[src/rtl/layer1_pkg.sv]
// Shared defaults and FSM encoding for the layer-1 post-processing block.
package layer1_pkg;

  localparam int LANES_DEF  = 10;
  localparam int LANE_W_DEF = 16;
  localparam int OUT_W_DEF  = 8;
  localparam int SHIFT_DEF  = 4;

  typedef enum logic [1:0] {
    IDLE = 2'd0,
    PROC = 2'd1,
    SEND = 2'd2
  } state_t;

endpackage

[src/rtl/layer1_act_lane.sv]
// One lane of the activation datapath: bias add, ReLU, right shift, saturate.
module layer1_act_lane import layer1_pkg::*; #(
  parameter int LANE_W = LANE_W_DEF,
  parameter int OUT_W  = OUT_W_DEF,
  parameter int SHIFT  = SHIFT_DEF
) (
  input  logic [LANE_W-1:0] lane,
  input  logic [LANE_W-1:0] bias,
  output logic [OUT_W-1:0]  act
);

  logic [LANE_W:0] sum;
  logic [LANE_W:0] shifted;

  always_comb begin
    // One extra bit of headroom means the two's complement add cannot overflow.
    sum     = {lane[LANE_W-1], lane} + {bias[LANE_W-1], bias};
    shifted = '0;
    if (!sum[LANE_W]) begin
      shifted = sum >> SHIFT;
    end
    act = (|shifted[LANE_W:OUT_W]) ? '1 : shifted[OUT_W-1:0];
  end

endmodule

[src/rtl/layer1_post.sv]
// Captures a column of accumulator sums, activates all lanes in one cycle,
// then streams the activations out one lane per handshake.
module layer1_post import layer1_pkg::*; #(
  parameter int LANES  = LANES_DEF,
  parameter int LANE_W = LANE_W_DEF,
  parameter int OUT_W  = OUT_W_DEF,
  parameter int SHIFT  = SHIFT_DEF
) (
  input  logic                    clk,
  input  logic                    reset,
  input  logic                    col_valid,
  output logic                    col_ready,
  input  logic [LANES*LANE_W-1:0] column,
  input  logic [LANE_W-1:0]       bias,
  output logic                    out_valid,
  input  logic                    out_ready,
  output logic [OUT_W-1:0]        out_data,
  output logic [3:0]              out_idx,
  output logic                    out_last,
  output logic                    overrun
);

  localparam logic [3:0] LAST_IDX = 4'(LANES - 1);

  state_t                  state_reg;
  state_t                  state_next;
  logic [LANES*LANE_W-1:0] column_reg;
  logic [LANE_W-1:0]       bias_reg;
  logic [OUT_W-1:0]        buf_reg [LANES];
  logic [OUT_W-1:0]        act [LANES];
  logic [3:0]              idx_reg;
  logic                    overrun_reg;

  generate
    for (genvar gi = 0; gi < LANES; gi++) begin : g_lane
      layer1_act_lane #(
        .LANE_W (LANE_W),
        .OUT_W  (OUT_W),
        .SHIFT  (SHIFT)
      ) u_act (
        .lane (column_reg[gi*LANE_W +: LANE_W]),
        .bias (bias_reg),
        .act  (act[gi])
      );
    end
  endgenerate

  always_ff @(posedge clk) begin
    if (reset) begin
      state_reg <= IDLE;
    end else begin
      state_reg <= state_next;
    end
  end

  always_comb begin
    state_next = state_reg;
    case (state_reg)
      IDLE:    if (col_valid) state_next = PROC;
      PROC:    state_next = SEND;
      SEND:    if (out_ready && idx_reg == LAST_IDX) state_next = IDLE;
      default: state_next = IDLE;
    endcase
  end

  always_comb begin
    col_ready = (state_reg == IDLE);
    out_valid = (state_reg == SEND);
    out_idx   = idx_reg;
    out_data  = out_valid ? buf_reg[idx_reg] : '0;
    out_last  = out_valid && (idx_reg == LAST_IDX);
    overrun   = overrun_reg;
  end

  always_ff @(posedge clk) begin
    if (reset) begin
      column_reg <= '0;
      bias_reg   <= '0;
    end else if (state_reg == IDLE && col_valid) begin
      column_reg <= column;
      bias_reg   <= bias;
    end
  end

  always_ff @(posedge clk) begin
    for (int i = 0; i < LANES; i++) begin
      if (reset) begin
        buf_reg[i] <= '0;
      end else if (state_reg == PROC) begin
        buf_reg[i] <= act[i];
      end
    end
  end

  // Index wraps to 0 on the final transfer so it reads 0 while idle.
  always_ff @(posedge clk) begin
    if (reset) begin
      idx_reg     <= '0;
      overrun_reg <= 1'b0;
    end else begin
      if (state_reg == PROC) begin
        idx_reg <= '0;
      end else if (state_reg == SEND && out_ready) begin
        idx_reg <= (idx_reg == LAST_IDX) ? 4'd0 : idx_reg + 4'd1;
      end
      if (col_valid && state_reg != IDLE) begin
        overrun_reg <= 1'b1;
      end
    end
  end

endmodule

[config.mk]
export PLATFORM = ihp-sg13g2
export DESIGN_NAME = layer1_post
export DESIGN_NICKNAME = d
export VERILOG_FILES = /design/src/rtl/layer1_pkg.sv /design/src/rtl/layer1_act_lane.sv /design/src/rtl/layer1_post.sv
export SDC_FILE = /design/constraint.sdc
export NUM_CORES = 1
export LEC_CHECK = 0
export BUFFER_PORTS_ARGS = -buffer_cell sg13g2_buf_2
export CORE_MARGIN = 30
export CORE_UTILIZATION = 34
export DETAILED_ROUTE_END_ITERATION = 10
export GPL_TIMING_DRIVEN = 0
export PLACE_DENSITY = 0.49
export SLEW_MARGIN = 30
export SYNTH_ARGS = -nofsm -noshare
export SYNTH_HDL_FRONTEND = slang
export SYNTH_SLANG_ARGS = --single-unit
[constraint.sdc]
create_clock -name clk -period 1.99 [get_ports clk]
set_clock_uncertainty 0.1 [all_clocks]
set_input_delay 0.0995 -clock clk [delete_from_list [all_inputs] [get_ports clk]]
set_output_delay 0.0995 -clock clk [all_outputs]
set_load 0.02 [all_outputs]
[ihp-sg13g2_excerpts/config.mk]
# From ihp-sg13g2/config.mk (excerpt)
# The design's config.mk overrides what is set with ?=.
export DONT_USE_CELLS += \
sg13g2_lgcp_1 \
sg13g2_sighold \
sg13g2_slgcp_1 \
sg13g2_dfrbp_2
export CORE_MARGIN ?= 17.5
export PLACE_DENSITY ?= 0.65
export MIN_ROUTING_LAYER    ?= Metal2
export MAX_ROUTING_LAYER    ?= Metal5
[ihp-sg13g2_excerpts/tech.lef]
# From ihp-sg13g2/lef/sg13g2_tech.lef (excerpt)
LAYER Metal1
  TYPE ROUTING ;
  DIRECTION HORIZONTAL ;
  PITCH 0.42 ;
  WIDTH 0.16 ;
END Metal1
LAYER Metal2
  TYPE ROUTING ;
  DIRECTION VERTICAL ;
  PITCH 0.48 ;
  WIDTH 0.20 ;
END Metal2
LAYER Metal3
  TYPE ROUTING ;
  DIRECTION HORIZONTAL ;
  PITCH 0.42 ;
  WIDTH 0.20 ;
END Metal3
LAYER Metal4
  TYPE ROUTING ;
  DIRECTION VERTICAL ;
  PITCH 0.48 ;
  WIDTH 0.20 ;
END Metal4
LAYER Metal5
  TYPE ROUTING ;
  DIRECTION HORIZONTAL ;
  PITCH 0.42 ;
  WIDTH 0.20 ;
END Metal5
# From ihp-sg13g2/lef/sg13g2_stdcell.lef (excerpt)
SITE CoreSite
  CLASS CORE ;
  SIZE 0.48 BY 3.78 ;
END CoreSite
[ihp-sg13g2_excerpts/setRC.tcl]
# From ihp-sg13g2/setRC.tcl (excerpt)
# kohm/um and pF/um, for estimates until the routed wires are extracted.
set_layer_rc -layer Metal2 -resistance 2.53519E-03 -capacitance 1.69121E-04
set_layer_rc -layer Metal3 -resistance 1.54329E-03 -capacitance 1.82832E-04
set_layer_rc -layer Metal4 -resistance 6.31424E-04 -capacitance 1.66454E-04
set_layer_rc -layer Metal5 -resistance 6.84051E-04 -capacitance 8.57431E-05
set_wire_rc -signal -resistance 2.07259E-03 -capacitance 1.73072E-04
set_wire_rc -clock -resistance 2.48603E-03 -capacitance 1.44812E-04
[ihp-sg13g2_excerpts/cells.lib]
/* Excerpt of the cell library that the flow read, with its values unchanged. It holds, for a
   selection of cell families, the type with the most instances after synthesis (run 1). It also
   covers part of the worst setup path after synthesis (run 1). Delay tables are given for some arcs
   of that path. Where several tables fit an arc's edges, the slowest sets its delay; tables that
   set no delay on this path are left out. Everything else is left out. */
/* ihp-sg13g2/lib/sg13g2_stdcell_typ_1p20V_25C.lib */
library (sg13g2_stdcell_typ_1p20V_25C) {
  delay_model : table_lookup;
  capacitive_load_unit (1,pf);
  leakage_power_unit : "1pW";
  time_unit : "1ns";
  voltage_unit : "1V";
  nom_temperature : 25;
  nom_voltage : 1.2;
  operating_conditions (sg13g2_stdcell_typ_1p20V_25C) {
    process : 1;
    temperature : 25;
    voltage : 1.2;
  }
  lu_table_template (TIMING_DELAY_7x7ds1) {
    variable_1 : input_net_transition;
    variable_2 : total_output_net_capacitance;
  }
  cell (sg13g2_a21oi_1) {
    area : 9.072;
    cell_leakage_power : 114.477;
    pin (Y) {
      direction : "output";
      function : "!((A1*A2)+B1)";
    }
    pin (A1) {
      direction : "input";
      capacitance : 0.00301392;
    }
    pin (A2) {
      direction : "input";
      capacitance : 0.00304949;
    }
    pin (B1) {
      direction : "input";
      capacitance : 0.00287829;
    }
  }
  cell (sg13g2_a221oi_1) {
    area : 14.5152;
    pin (Y) {
      direction : "output";
      function : "!((A1*A2)+(B1*B2)+C1)";
      timing () {
        related_pin : "A2";
        timing_sense : negative_unate;
        timing_type : combinational;
        when : "(A1 * B1 * !B2 * !C1)";
        cell_rise (TIMING_DELAY_7x7ds1) {
          index_1 ("0.0186, 0.0966, 0.174, 0.3294, 0.6408, 1.263, 2.5074");
          index_2 ("0.001, 0.0234, 0.039, 0.0648, 0.108, 0.18, 0.3");
          values ( \
            "0.118621, 0.318279, 0.455509, 0.682144, 1.06126, 1.69295, 2.74547", \
            "0.148888, 0.349803, 0.48724, 0.714417, 1.09371, 1.72585, 2.77782", \
            "0.16945, 0.373222, 0.510878, 0.738071, 1.11769, 1.74922, 2.80309", \
            "0.200227, 0.415539, 0.554807, 0.782205, 1.16219, 1.79458, 2.84683", \
            "0.241427, 0.486626, 0.633852, 0.867223, 1.24912, 1.88153, 2.93511", \
            "0.2868, 0.592015, 0.759565, 1.01333, 1.41199, 2.05194, 3.10514", \
            "0.339234, 0.742133, 0.949066, 1.24206, 1.68704, 2.36914, 3.44898" \
          );
        }
      }
    }
    pin (A1) {
      direction : "input";
      capacitance : 0.00296655;
    }
    pin (A2) {
      direction : "input";
      capacitance : 0.00300247;
    }
    pin (B1) {
      direction : "input";
      capacitance : 0.00292453;
    }
    pin (B2) {
      direction : "input";
      capacitance : 0.00302059;
    }
    pin (C1) {
      direction : "input";
      capacitance : 0.0028559;
    }
  }
  cell (sg13g2_buf_1) {
    area : 7.2576;
    cell_leakage_power : 110.317;
    pin (X) {
      direction : "output";
      function : "A";
    }
    pin (A) {
      direction : "input";
      capacitance : 0.00226339;
    }
  }
  cell (sg13g2_buf_8) {
    area : 23.5872;
    pin (X) {
      direction : "output";
      function : "A";
      timing () {
        related_pin : "A";
        timing_sense : positive_unate;
        timing_type : combinational;
        cell_rise (TIMING_DELAY_7x7ds1) {
          index_1 ("0.0186, 0.0966, 0.174, 0.3294, 0.6408, 1.263, 2.5074");
          index_2 ("0.001, 0.1872, 0.312, 0.5184, 0.864, 1.44, 2.4");
          values ( \
            "0.0558704, 0.128711, 0.172578, 0.244419, 0.365035, 0.565099, 0.898737", \
            "0.0936785, 0.167695, 0.211413, 0.283443, 0.403843, 0.604508, 0.938082", \
            "0.118276, 0.194256, 0.23788, 0.309986, 0.430223, 0.630608, 0.964049", \
            "0.153844, 0.234287, 0.277558, 0.348997, 0.468887, 0.668695, 1.00243", \
            "0.202884, 0.292883, 0.335451, 0.406911, 0.526009, 0.725633, 1.05896", \
            "0.269509, 0.377137, 0.419155, 0.489546, 0.608051, 0.806617, 1.13888", \
            "0.359444, 0.487487, 0.536873, 0.606497, 0.725066, 0.923544, 1.25452" \
          );
        }
      }
    }
    pin (A) {
      direction : "input";
      capacitance : 0.00856578;
    }
  }
  cell (sg13g2_dfrbpq_1) {
    area : 48.9888;
    cell_leakage_power : 510.516;
    pin (Q) {
      direction : "output";
      function : "IQ";
      timing () {
        related_pin : "CLK";
        timing_sense : non_unate;
        timing_type : rising_edge;
        cell_rise (TIMING_DELAY_7x7ds1) {
          index_1 ("0.0186, 0.0966, 0.174, 0.3294, 0.6408, 1.263, 2.5074");
          index_2 ("0.001, 0.0234, 0.039, 0.0648, 0.108, 0.18, 0.3");
          values ( \
            "0.156312, 0.221556, 0.264872, 0.336742, 0.456284, 0.655461, 0.98727", \
            "0.193883, 0.259702, 0.303134, 0.374646, 0.494267, 0.693571, 1.02603", \
            "0.219552, 0.28525, 0.328671, 0.400172, 0.519756, 0.718981, 1.05283", \
            "0.258003, 0.323679, 0.367198, 0.438686, 0.558207, 0.75734, 1.0894", \
            "0.313349, 0.378983, 0.422406, 0.494019, 0.613563, 0.812697, 1.14462", \
            "0.389671, 0.455303, 0.498808, 0.570266, 0.689911, 0.889149, 1.22102", \
            "0.492522, 0.55849, 0.601935, 0.673454, 0.793027, 0.992345, 1.32417" \
          );
        }
      }
    }
    pin (CLK) {
      direction : "input";
      capacitance : 0.00276968;
    }
    pin (D) {
      direction : "input";
      capacitance : 0.00141962;
    }
    pin (RESET_B) {
      direction : "input";
      capacitance : 0.00508666;
    }
    ff (IQ,IQN) {
      clear : "RESET_B'";
      clocked_on : "CLK";
      next_state : "D";
    }
  }
  cell (sg13g2_nand2_1) {
    area : 7.2576;
    cell_leakage_power : 81.2456;
    pin (Y) {
      direction : "output";
      function : "!(A*B)";
    }
    pin (A) {
      direction : "input";
      capacitance : 0.00288593;
    }
    pin (B) {
      direction : "input";
      capacitance : 0.00297812;
    }
  }
}
# ---- The excerpt's cells in the synthesized netlist (run 1)
# cell n area_um2
set synth_cells_by_type {}
lappend synth_cells_by_type {nand2_1 515 3737.7}
lappend synth_cells_by_type {a21oi_1 278 2522.0}
lappend synth_cells_by_type {dfrbpq_1 267 13080.0}
lappend synth_cells_by_type {buf_1 252 1828.9}
lappend synth_cells_by_type {a221oi_1 68 987.0}
lappend synth_cells_by_type {buf_8 3 70.8}
lappend synth_cells_by_type {{types not in the excerpt (29)} 1098 11551.5}
lappend synth_cells_by_type {total 2481 33777.9}

# ---- Cell delays on the worst setup path before layout (run 1)
# No wires, ideal clock.
dict set report synth_launch {
  path_type {reg-to-reg}
  launch_clock_arrival_ns 0.0000
}
# cell pins edges in_slew_ns fanout output_load_pF arc_delay_ns out_arrival_ns
set synth_arcs {}
lappend synth_arcs {dfrbpq_1 {CLK -> Q} {rise -> rise} 0.0000 1 0.0087 0.1698 0.1698}
lappend synth_arcs {buf_8 {A -> X} {rise -> rise} 0.0467 10 0.0313 0.0814 0.2512}
lappend synth_arcs {buf_4 {A -> X} {rise -> rise} 0.0302 10 0.0339 0.1040 0.3552}
lappend synth_arcs {nor2_1 {B -> Y} {rise -> fall} 0.0507 2 0.0054 0.0428 0.3980}
lappend synth_arcs {a21o_1 {B1 -> X} {fall -> fall} 0.0318 3 0.0087 0.1179 0.5159}
lappend synth_arcs {a221oi_1 {A2 -> Y} {fall -> rise} 0.0441 2 0.0052 0.1660 0.6819}
lappend synth_arcs {or2_1 {B -> X} {rise -> rise} 0.1363 1 0.0023 0.1012 0.7831}
lappend synth_arcs {buf_1 {A -> X} {rise -> rise} 0.0248 3 0.0088 0.0751 0.8583}
lappend synth_arcs {a221oi_1 {B2 -> Y} {rise -> fall} 0.0458 3 0.0115 0.1058 0.9641}
lappend synth_arcs {a221oi_1 {A2 -> Y} {fall -> rise} 0.1179 1 0.0035 0.1773 1.1414}
lappend synth_arcs {o21ai_1 {A2 -> Y} {rise -> fall} 0.1162 1 0.0026 0.0735 1.2149}
lappend synth_arcs {buf_2 {A -> X} {fall -> fall} 0.0385 4 0.0117 0.0847 1.2996}
lappend synth_arcs {or4_1 {A -> X} {fall -> fall} 0.0318 1 0.0027 0.1974 1.4971}
lappend synth_arcs {a21o_1 {A1 -> X} {fall -> fall} 0.0412 1 0.0026 0.1052 1.6023}
lappend synth_arcs {buf_2 {A -> X} {fall -> fall} 0.0270 4 0.0120 0.0798 1.6821}
lappend synth_arcs {inv_1 {A -> Y} {fall -> rise} 0.0320 5 0.0146 0.0653 1.7474}
lappend synth_arcs {a221oi_1 {B1 -> Y} {rise -> fall} 0.0682 1 0.0014 0.0677 1.8151}
dict set report synth_capture {
  t_arrival_ns 1.8151
  required_time_ns 1.7545
  slack_ns -0.0606
}

==> metrics, run 1 <==
clock network fraction of design power=34.0%; pins over their fanout limit=0; antenna viol nets, final=0; number of max-cap violations=0; actual slew at the worst max-slew pin=around 0.5 ns; sequential share of the synthesized area=about 39%; Slew Viols, Final=0; CP top delay family=simple AND/OR/NAND/NOR gates; clock network latency to the later pin of the worst-skew pair=roughly 0.28 ns; fill cell instance count of the final layout=around 6,000; master of the slowest instance on the critical path=sg13g2_a221oi_1; final total power=around 16 mW; CP Buf/Inv Count=5; signal arrival time at the worst endpoint=between 2 and 3 ns; antenna violations before repair=1; number of register bits inferred by synthesis=267; reg-to-reg critical path startpoint=bias_reg[0]; DRT Metal2 WL=approximately 57 mm; failing checks=negative setup slack; Yosys warning total=7; number of failing hold endpoints at the final stage=0; die height=375.2 um; total wirelength of the detailed-routed design=approximately 120 mm; WP data required=~2.1 ns; PortBufs=just under 200; Metal4 wire length=slightly below 6 mm; number of stages on the worst hold path=2; Well-Tap Cells=0; sw frac=between 20 and 25%; kind of capture point of the worst setup path=register; critical setup path kind=reg2reg; netlist area before placement=roughly 34,000 um2; run status=finished, violations left; dominant cell type by count on the critical path=sg13g2_buf_2; cell chosen for the clock root=sg13g2_buf_16; maximum number of pins on one net before global-route repair=9; headroom to the max-slew limit=80.09%; clock tree buffer depth=3; number of cells on the critical path=16; TritonCTS clock tree=built; Logic pwr share=between 15 and 20%; commonest non-fill, non-tap cell in the layout=sg13g2_nand2_1; internal power=approximately 13 mW; number of diodes=0; Post-Synthesis Mean Instance Area=13.62 um2; cell chain of the critical path=buf_2, buf_8, a22oi_1, or2_1, a221oi_1, buf_2, o21ai_1, o21ai_1, buf_2, nor2_2, or4_1, a22oi_1, or4_1, nand4_1, buf_2, or2_1; final clock period utilization by the worst path=141.7%; DIE WIDTH=around 380 um; area share of the leading cell type in the synthesized netlist=about 39%; worst setup timing slack at the placement stage=-1.509 ns; initial core utilization=between 30% and 40%; FF-to-FF path depth=16; total die area=about 140,000 um2; via density per instance=between 5 and 6; launching element type of the critical path=register; placer's final routability congestion estimate=around 0.53; relative area change from synthesis to final layout=36.44%; number of distinct library cells after synthesis=35; Net Sw Power=about 3.5 mW; worst min-delay path startpoint=overrun; minimum clock period after layout=2.821 ns; most frequent cells in the layout=sg13g2_nand2_1, sg13g2_buf_1, sg13g2_buf_2, sg13g2_tiehi, sg13g2_a21oi_1; sequential fraction of design power=49.2%; number of global-route vias before repair=20,230; RSZ-0062 raised after global routing=true; delay of the slowest cell on the worst path=~0.44 ns; number of design-rule violations left by the first detailed-router iteration=1,175; detailed placement HPWL=95.86 mm; cell area power density=roughly 350 nW/um2; final setup slack of the worst path=-0.8306 ns; vias after detailed routing=20,050; NumNets Final=between 3,000 and 4,000; Post-Syn Instances=~2,500; total clock buffers created by CTS=between 40 and 50; core area=about 99,000 um2; main flop type after synthesis=sg13g2_dfrbpq_1; number of placement rows=83; global-route total usage across every layer=between 10% and 20%; library cell occupying the most area in the post-synthesis netlist=sg13g2_dfrbpq_1; number of setup violations in the final report=80; Worst VDD drop=approximately 14,000 uV; total length of routed Metal3 wires=~54 mm; largest driver fanout on the critical path=8; first-pass GRT wire length=roughly 160 mm; first-pass iteration count of the detailed router=5; fraction of final layout cells sized beyond drive strength 1=14.14%; top post-synthesis cells by area=sg13g2_dfrbpq_1, sg13g2_nand2_1, sg13g2_a21oi_1; static leakage=about 3600 nW; Top Ports=196; clock input transition at the sequential cells of the worst setup and hold paths=~0.030 ns; flip-flop count of the largest register, all copies and words added=160; classification of the worst-slack hold path=reg2reg; max frequency=around 350 MHz; DRC=0; routed wire length per instance=34.21 um; clock sink count=around 270; # H-tree levels=3; overflow left after global routing=0; critical path launch point=bias_reg[0]
## synth_stat cells, types with 17 or more instances
master,instances
sg13g2_nand2_1,515
sg13g2_a21oi_1,278
sg13g2_dfrbpq_1,267
sg13g2_buf_1,252
sg13g2_nor2_1,192
sg13g2_xnor2_1,129
sg13g2_o21ai_1,110
sg13g2_inv_1,86
sg13g2_a22oi_1,70
sg13g2_a221oi_1,68
sg13g2_or2_1,60
sg13g2_a21o_1,47
sg13g2_nand3_1,47
sg13g2_xor2_1,47
sg13g2_buf_2,46
sg13g2_nor3_1,44
sg13g2_and2_1,39
sg13g2_nand2b_1,23
sg13g2_nand4_1,23
sg13g2_nor2b_1,22
sg13g2_and3_1,19
sg13g2_mux2_1,17
## kinds of logic after synthesis
| family | synth area share, % |
|---|---|
| compound gates | 17.40 |
| xor+xnor | 7.563 |
| buf+inv | 8.938 |
| flops | 38.72 |
| mux | 2.718 |
| other cells | 0.02149 |
| simple gates | 24.63 |
## worst register-to-register path, delay by kind of cell (launching register included)
family,cells,stage delay (ns)
AO/OA/AOI/OAI,5,0.83
buffers and inverters,5,0.71
flip-flops,1,0.18
AND/OR/NAND/NOR,6,0.88
## power groups by stage
stage,combinational (mW),clock [mW],sequential [mW]
floorplan,1.34,0,7.88
CTS,2.62,5.51,7.89
global placement,2.05,0,7.94
global route,2.94,5.70,7.92
detailed placement,2.22,0,7.94
finish,2.71,5.46,7.89
## final timing paths
path,to,slack [ns]
worst max-delay path,buf_reg[8][1],-0.83
worst min-delay path,overrun,0.19
worst max register to register,buf_reg[8][1],-0.83
worst min register to register,overrun,0.19
## cell type report
cell class	instances	area, um2	area share [%]
repair buffers	634	7530	16.34
multi-input cells	1812	17930	38.90
flip-flops and latches	267	13090	28.40
inverters	86	502.6	1.090
clock buffers	50	2268	4.921
plain buffers	300	2834	6.149
tie cells	267	1938	4.204
## repair_timing
item | in CTS | in global routing
hold buffers | 178 | 0
resized for setup | 232 | 72
endpoints found under the setup margin | 178 | 147
setup buffers | 94 | 36
endpoints found under the hold margin | 181 | 0
pin swaps | 85 | 84
## through the flow
step | util, % | area, um2 | instances | hold slack, ns | setup TNS, ns
after floorplan | - | 35720 | 2747 | 0.1053 | -0.07728
after global placement | 37.94 | 37480 | 2941 | 0.1705 | -50.75
after detailed placement | 38.95 | 38480 | 3078 | 0.1749 | -111.38
after CTS | 46.07 | 45510 | 3391 | 0.1756 | -40.77
after global routing | 46.65 | 46090 | 3416 | 0.2086 | -48.01
final | 46.65 | 46090 | 3416 | 0.1945 | -35.04
## metal layers
layer | vias up | GRT usage, % | share of wire, %
Metal1 | 10090 | - | -
Metal2 | 9281 | 24.24 | 49
Metal3 | 667 | 17.60 | 46
Metal4 | 14 | 0.7285 | 5.0
Metal5 | - | 0 | 0.091
Note: power is estimated with default switching activity, not from simulation.
==> run 2, diff against run 1 <==
- CORE_MARGIN: 30 -> 25
==> metrics, run 2 (same netlist as run 1, synthesis figures left out) <==
run status=finished, violations left (unchanged); failing checks=negative setup slack (unchanged); NumNets Final=3,545 (was 3,591); vias after detailed routing=19,720 (was 20,050); antenna viol nets, final=0 (unchanged); flip-flop count of the largest register, all copies and words added=160 (unchanged); clock input transition at the sequential cells of the worst setup and hold paths=0.03 ns (about the same); initial core utilization=34.25% (was 34.19%); headroom to the max-slew limit=77.07% (was 80.09%); master of the slowest instance on the critical path=sg13g2_a221oi_1 (unchanged); Metal4 layer usage reported by global route=1.026% (was 0.7285%); cell area power density=350.2 nW/um2 (was 348.4 nW/um2); minimum clock period after layout=2.804 ns (was 2.821 ns); tightest hold margin=0.1974 ns (was 0.1945 ns); commonest non-fill, non-tap cell in the layout=sg13g2_nand2_1 (unchanged); CP Buf/Inv Count=5 (unchanged); total die area=133,400 um2 (was 140,800 um2); total wirelength of the detailed-routed design=116.2 mm (was 116.9 mm); RSZ-0062 raised after global routing=true (unchanged); number of max-cap violations=0 (unchanged); detailed placement HPWL=96.12 mm (was 95.86 mm); Metal2 Resource Use GR=25.45% (was 24.24%); critical setup path kind=reg2reg (unchanged); final clock period utilization by the worst path=140.9% (was 141.7%); CP top delay family=compound AO/OA/AOI/OAI gates (was simple AND/OR/NAND/NOR gates); largest driver fanout on the critical path=8 (unchanged); routed wire length per instance=34.47 um (was 34.21 um); classification of the worst-slack hold path=in2reg (was reg2reg); overflow left after global routing=0 (unchanged); placer's final routability congestion estimate=0.5373 (was 0.5329); total cell area at the placement stage=38,480 um2 (unchanged); # H-tree levels=3 (unchanged); global-route total usage across every layer=11.09% (was 10.47%); max frequency=356.7 MHz (was 354.5 MHz); launching element type of the critical path=register (unchanged); number of setup violations in the final report=80 (unchanged); number of placement rows=83 (unchanged); relative area change from synthesis to final layout=36.12% (was 36.44%); static leakage=3575 nW (was 3574 nW); kind of capture point of the worst setup path=register (unchanged); total clock buffers created by CTS=43 (unchanged); Placed Cells incl. Taps=3,078 (unchanged); clock sink count=267 (unchanged); antenna violations before repair=0 (was 1); first-pass GRT wire length=160.4 mm (was 162.9 mm); actual slew at the worst max-slew pin=0.5750 ns (was 0.4992 ns); first-pass iteration count of the detailed router=6 (was 5); Slew Viols, Final=0 (unchanged); number of global-route vias before repair=19,810 (was 20,230); PortBufs=194 (unchanged); clock network latency to the later pin of the worst-skew pair=0.28 ns (about the same); dominant cell type by count on the critical path=sg13g2_o21ai_1 (was sg13g2_buf_2); number of cells on the critical path=16 (unchanged); cell chain of the critical path=buf_8, buf_16, or2_1, o21ai_1, a221oi_1, buf_2, o21ai_1, o21ai_1, buf_4, nor2_2, or4_1, a22oi_1, or4_1, nand4_1, buf_4, or2_1 (was buf_2, buf_8, a22oi_1, or2_1, a221oi_1, buf_2, o21ai_1, o21ai_1, buf_2, nor2_2, or4_1, a22oi_1, or4_1, nand4_1, buf_2, or2_1); Layout Cell Area excl Fill=45,980 um2 (was 46,090 um2); pins over their fanout limit=0 (unchanged); DRC=0 (unchanged); WP data required=2.06 ns (was 2.05 ns); die height=365.2 um (was 375.2 um); reg-to-reg critical path startpoint=bias_reg[3] (was bias_reg[0]); summed negative setup slack over all endpoints=-45.24 ns (was -35.04 ns); final setup slack of the worst path=-0.8136 ns (was -0.8306 ns); capturing point of the worst reg2reg path=buf_reg[8][2] (was buf_reg[8][1]); core area=98,640 um2 (was 98,790 um2); register-to-register path setup slack=-0.81 ns (was -0.83 ns); via density per instance=5.850 (was 5.870); busiest layer in global routing=Metal2 (unchanged); clock tree buffer depth=3 (unchanged); FF-to-FF path depth=16 (unchanged); delay of the slowest cell on the worst path=0.51 ns (was 0.44 ns); signal arrival time at the worst endpoint=2.87 ns (was 2.88 ns); fraction of final layout cells sized beyond drive strength 1=14.78% (was 14.14%); most frequent cells in the layout=sg13g2_nand2_1, sg13g2_buf_1, sg13g2_a21oi_1, sg13g2_tiehi, sg13g2_dfrbpq_1 (was sg13g2_nand2_1, sg13g2_buf_1, sg13g2_buf_2, sg13g2_tiehi, sg13g2_a21oi_1); TritonCTS clock tree=built (unchanged); Worst VDD drop=12,360 uV (was 14,130 uV); Top Ports=196 (unchanged); cell chosen for the clock root=sg13g2_buf_16 (unchanged); DIE WIDTH=365.2 um (was 375.2 um); number of design-rule violations left by the first detailed-router iteration=1,170 (was 1,175); number of failing hold endpoints at the final stage=0 (unchanged); filler-free cell count of the finished design=3,371 (was 3,416); critical path launch point=bias_reg[3] (was bias_reg[0]); Well-Tap Cells=0 (unchanged); Metal3 track demand over resource in global routing=18.60% (was 17.60%); Worst setup endpoint=buf_reg[8][2] (was buf_reg[8][1]); maximum number of pins on one net before global-route repair=9 (unchanged)
[run 2: layout make-up]
type	instances	area, um2
Buffer	296	2832
Fill cell	6013	52660
Tie cell	267	1938
Sequential cell	267	13090
Clock buffer	50	2268
Antenna cell	1	5.443
Inverter	86	493.5
Multi-Input combinational cell	1812	18000
Timing Repair Buffer	592	7357
[run 2: worst register-to-register path, stage delays in order (launching register included)]
cell and delay [ns]:
sg13g2_dfrbpq_1 0.19, sg13g2_buf_8 0.08, sg13g2_buf_16 0.07, sg13g2_or2_1 0.07, sg13g2_o21ai_1 0.07, sg13g2_a221oi_1 0.51
sg13g2_buf_2 0.22, sg13g2_o21ai_1 0.07, sg13g2_o21ai_1 0.11, sg13g2_buf_4 0.13, sg13g2_nor2_2 0.05, sg13g2_or4_1 0.20
sg13g2_a22oi_1 0.15, sg13g2_or4_1 0.12, sg13g2_nand4_1 0.27, sg13g2_buf_4 0.18, sg13g2_or2_1 0.11
[run 2: repair_timing]
item                       4_1_cts  5_1_grt
resized for setup              171      153
hold buffers                   178        0
hold endpoints to repair       181        0
pin swaps                       49      108
setup endpoints to repair      192      159
setup buffers                   45       42
[run 2: power breakdown]
| part | switching, mW | internal (mW) | total (mW) |
|---|---|---|---|
| Clock | 1.83 | 3.65 | 5.48 |
| Combinational | 1.55 | 1.17 | 2.72 |
| Sequential | 0.150 | 7.75 | 7.90 |
[run 2: metrics by stage]
stage	total power, mW	util [%]	setup WS (ns)
2_1_floorplan	9.218	-	-0.007163
3_3_place_gp	9.999	38.00	-1.096
3_5_place_dp	10.18	39.01	-1.458
4_1_cts	15.98	45.51	-0.9177
5_1_grt	16.57	46.61	-1.030
6_report	16.10	46.62	-0.8136
[run 2: worst min path at each step]
stage | from | end | slack, ns | cells after the start
2_1_floorplan | bias[0] | bias_reg[0] | 0.11 | 2
3_3_place_gp | column[141] | column_reg[141] | 0.17 | 3
3_5_place_dp | column[155] | column_reg[155] | 0.17 | 3
4_1_cts | reset | column_reg[57] | 0.14 | 4
5_1_grt | reset | column_reg[57] | 0.17 | 4
6_report | reset | column_reg[57] | 0.20 | 4
[run 2: metal layers]
layer | up-vias | routed length (um)
Metal4 | 10 | 5373
Metal5 | - | 68
Metal1 | 9998 | -
Metal2 | 9191 | 57140
Metal3 | 523 | 53630
==> run 3, diff against run 2 <==
==> constraint.sdc (replaced) <==
create_clock -name clk -period 1.99 [get_ports clk]
set_clock_uncertainty 0.1 [all_clocks]
set_input_delay 0.2985 -clock clk [delete_from_list [all_inputs] [get_ports clk]]
set_output_delay 0.2985 -clock clk [all_outputs]
set_load 0.02 [all_outputs]
==> metrics, run 3 (same netlist as run 1, synthesis figures left out) <==
reg-to-reg critical path startpoint=bias_reg[3] (unchanged); flip-flop count of the largest register, all copies and words added=160 (unchanged); pins over their fanout limit=0 (unchanged); first-pass iteration count of the detailed router=5 (was 6); overflow left after global routing=0 (unchanged); initial core utilization=34.25% (unchanged); total die area=133,400 um2 (unchanged); clock input transition at the sequential cells of the worst setup and hold paths=0.03 ns (about the same); most frequent cells in the layout=sg13g2_nand2_1, sg13g2_buf_1, sg13g2_a21oi_1, sg13g2_tiehi, sg13g2_dfrbpq_1 (unchanged); worst setup timing slack at the placement stage=-1.458 ns (unchanged); antenna violations before repair=0 (unchanged); signal arrival time at the worst endpoint=2.88 ns (was 2.87 ns); minimum clock period after layout=2.814 ns (was 2.804 ns); total wirelength of the detailed-routed design=113.9 mm (was 116.2 mm); Layout Cell Area excl Fill=42,800 um2 (was 45,980 um2); TritonCTS clock tree=built (unchanged); clock tree buffer depth=3 (unchanged); routed wire length per instance=35.71 um (was 34.47 um); classification of the worst-slack hold path=in2reg (unchanged); cell area power density=370.2 nW/um2 (was 350.2 nW/um2); total length of routed Metal3 wires=53.53 mm (was 53.63 mm); critical setup path kind=reg2reg (unchanged); cell chosen for the clock root=sg13g2_buf_16 (unchanged); maximum number of pins on one net before global-route repair=9 (unchanged); vias after detailed routing=19,110 (was 19,720); number of diodes=0 (was 1); final setup slack of the worst path=-0.8239 ns (was -0.8136 ns); commonest non-fill, non-tap cell in the layout=sg13g2_nand2_1 (unchanged); master of the slowest instance on the critical path=sg13g2_a221oi_1 (unchanged); fill cell instance count of the final layout=6,256 (was 6,013); # H-tree levels=3 (unchanged); actual slew at the worst max-slew pin=0.5633 ns (was 0.5750 ns); WP data required=2.06 ns (about the same); number of stages on the worst hold path=3 (was 4); relative area change from synthesis to final layout=26.71% (was 36.12%); Slew Viols, Final=0 (unchanged); antenna viol nets, final=0 (unchanged); FF-to-FF path depth=16 (unchanged); die height=365.2 um (unchanged); critical path launch point=bias_reg[3] (unchanged); PortBufs=194 (unchanged); total clock buffers created by CTS=43 (unchanged); Worst VDD drop=49,580 uV (was 12,360 uV); clock network latency to the later pin of the worst-skew pair=0.28 ns (about the same); run status=finished, violations left (unchanged); headroom to the max-slew limit=77.53% (was 77.07%); placer's final routability congestion estimate=0.5373 (unchanged); number of failing hold endpoints at the final stage=0 (unchanged); largest driver fanout on the critical path=8 (unchanged); global-route total usage across every layer=10.90% (was 11.09%); max frequency=355.4 MHz (was 356.7 MHz); kind of capture point of the worst setup path=register (unchanged); worst min-delay path startpoint=column[110] (was reset); clock sink count=267 (unchanged); final clock period utilization by the worst path=141.4% (was 140.9%); launching element type of the critical path=register (unchanged); number of design-rule violations left by the first detailed-router iteration=1,190 (was 1,170); fraction of final layout cells sized beyond drive strength 1=14.98% (was 14.78%); detailed placement HPWL=96.12 mm (unchanged); delay of the slowest cell on the worst path=0.46 ns (was 0.51 ns); NumNets Final=3,365 (was 3,545); total cell area at the placement stage=38,480 um2 (unchanged); failing checks=negative setup slack (unchanged); DRT Metal2 WL=53.83 mm (was 57.14 mm); RSZ-0062 raised after global routing=true (unchanged); DIE WIDTH=365.2 um (unchanged); static leakage=3696 nW (was 3575 nW); number of global-route vias before repair=19,100 (was 19,810); core area=98,640 um2 (unchanged); Post-CTS Hold Fix Bufs=0 (was 178); cell chain of the critical path=buf_8, buf_16, a22oi_1, and2_1, a221oi_1, buf_2, o21ai_1, o21ai_1, buf_4, nor2_2, or4_1, a22oi_1, or4_1, nand4_1, buf_4, or2_1 (was buf_8, buf_16, or2_1, o21ai_1, a221oi_1, buf_2, o21ai_1, o21ai_1, buf_4, nor2_2, or4_1, a22oi_1, or4_1, nand4_1, buf_4, or2_1); number of setup violations in the final report=80 (unchanged); number of max-cap violations=0 (unchanged); Top Ports=196 (unchanged); Metal4 wire length=6.499 mm (was 5.373 mm); first-pass GRT wire length=156.5 mm (was 160.4 mm); via density per instance=5.989 (was 5.850); multi-input gate area in the final layout=17,920 um2 (was 18,000 um2); Well-Tap Cells=0 (unchanged); number of placement rows=83 (unchanged); DRC=0 (unchanged); FF+latch area=13,090 um2 (about the same)
## run 3: changes by cell type in the layout (fill, tap and decap cells not counted), moves of 4 or more
cell and delta:
sg13g2_dlygate4sd3_1 -178, sg13g2_nand2_1 +5, sg13g2_buf_16 -4, sg13g2_nor3_1 +7, sg13g2_nor3_2 -7, sg13g2_nand2_2 -5
## run 3: per-stage QoR
step,util (%),TNS (ns),hold slack [ns],power [mW],instances
floorplan,-,-0.07728,0.1766,9.218,2747
global placement,38.00,-49.58,0.1876,9.999,2941
CTS,42.60,-45.38,0.02157,15.76,3170
global route,43.39,-47.36,0.02657,16.31,3190
detailed placement,39.01,-116.64,0.1837,10.18,3078
finish,43.39,-35.94,0.08630,15.85,3190
## run 3: per-layer routing
| metal | GRT usage, % | up-vias | part of all wire, % |
|---|---|---|---|
| Metal3 | 18.59 | 604 | 47 |
| Metal2 | 24.67 | 8867 | 47 |
| Metal5 | 0 | - | 0.050 |
| Metal4 | 0.9876 | 8 | 5.7 |
| Metal1 | - | 9626 | - |
## run 3: layout make-up
class	instances	area share, %
Buffer	299	6.706
Clock buffer	50	5.299
Inverter	86	1.170
Multi-Input combinational cell	1812	41.87
Sequential cell	267	30.57
Tie cell	267	4.527
Timing Repair Buffer	409	9.860
## run 3: final timing paths
| kind | endpoint | slack (ns) |
|---|---|---|
| setup / recovery | buf_reg[8][2] | -0.82 |
| hold reg to reg | column_reg[128] | 0.20 |
| hold / removal | column_reg[110] | 0.09 |
| setup reg to reg | buf_reg[8][2] | -0.82 |
## run 3: critical path: cells and delay by family (launching register included)
family | cells | cell delay (ns)
simple gates | 6 | 0.85
buf+inv | 5 | 0.68
flops | 1 | 0.19
compound gates | 5 | 0.88
## run 3: power breakdown
group / switching, mW / internal (mW) / total [mW]
logic: 1.50 / 0.958 / 2.46
clock network: 1.83 / 3.65 / 5.49
registers: 0.150 / 7.75 / 7.90
## run 3: repair_timing
action                     in CTS  in global routing
pin swaps                      49                 83
gates resized for setup       180                123
setup buffers                  45                 36
setup endpoints to repair     192                156
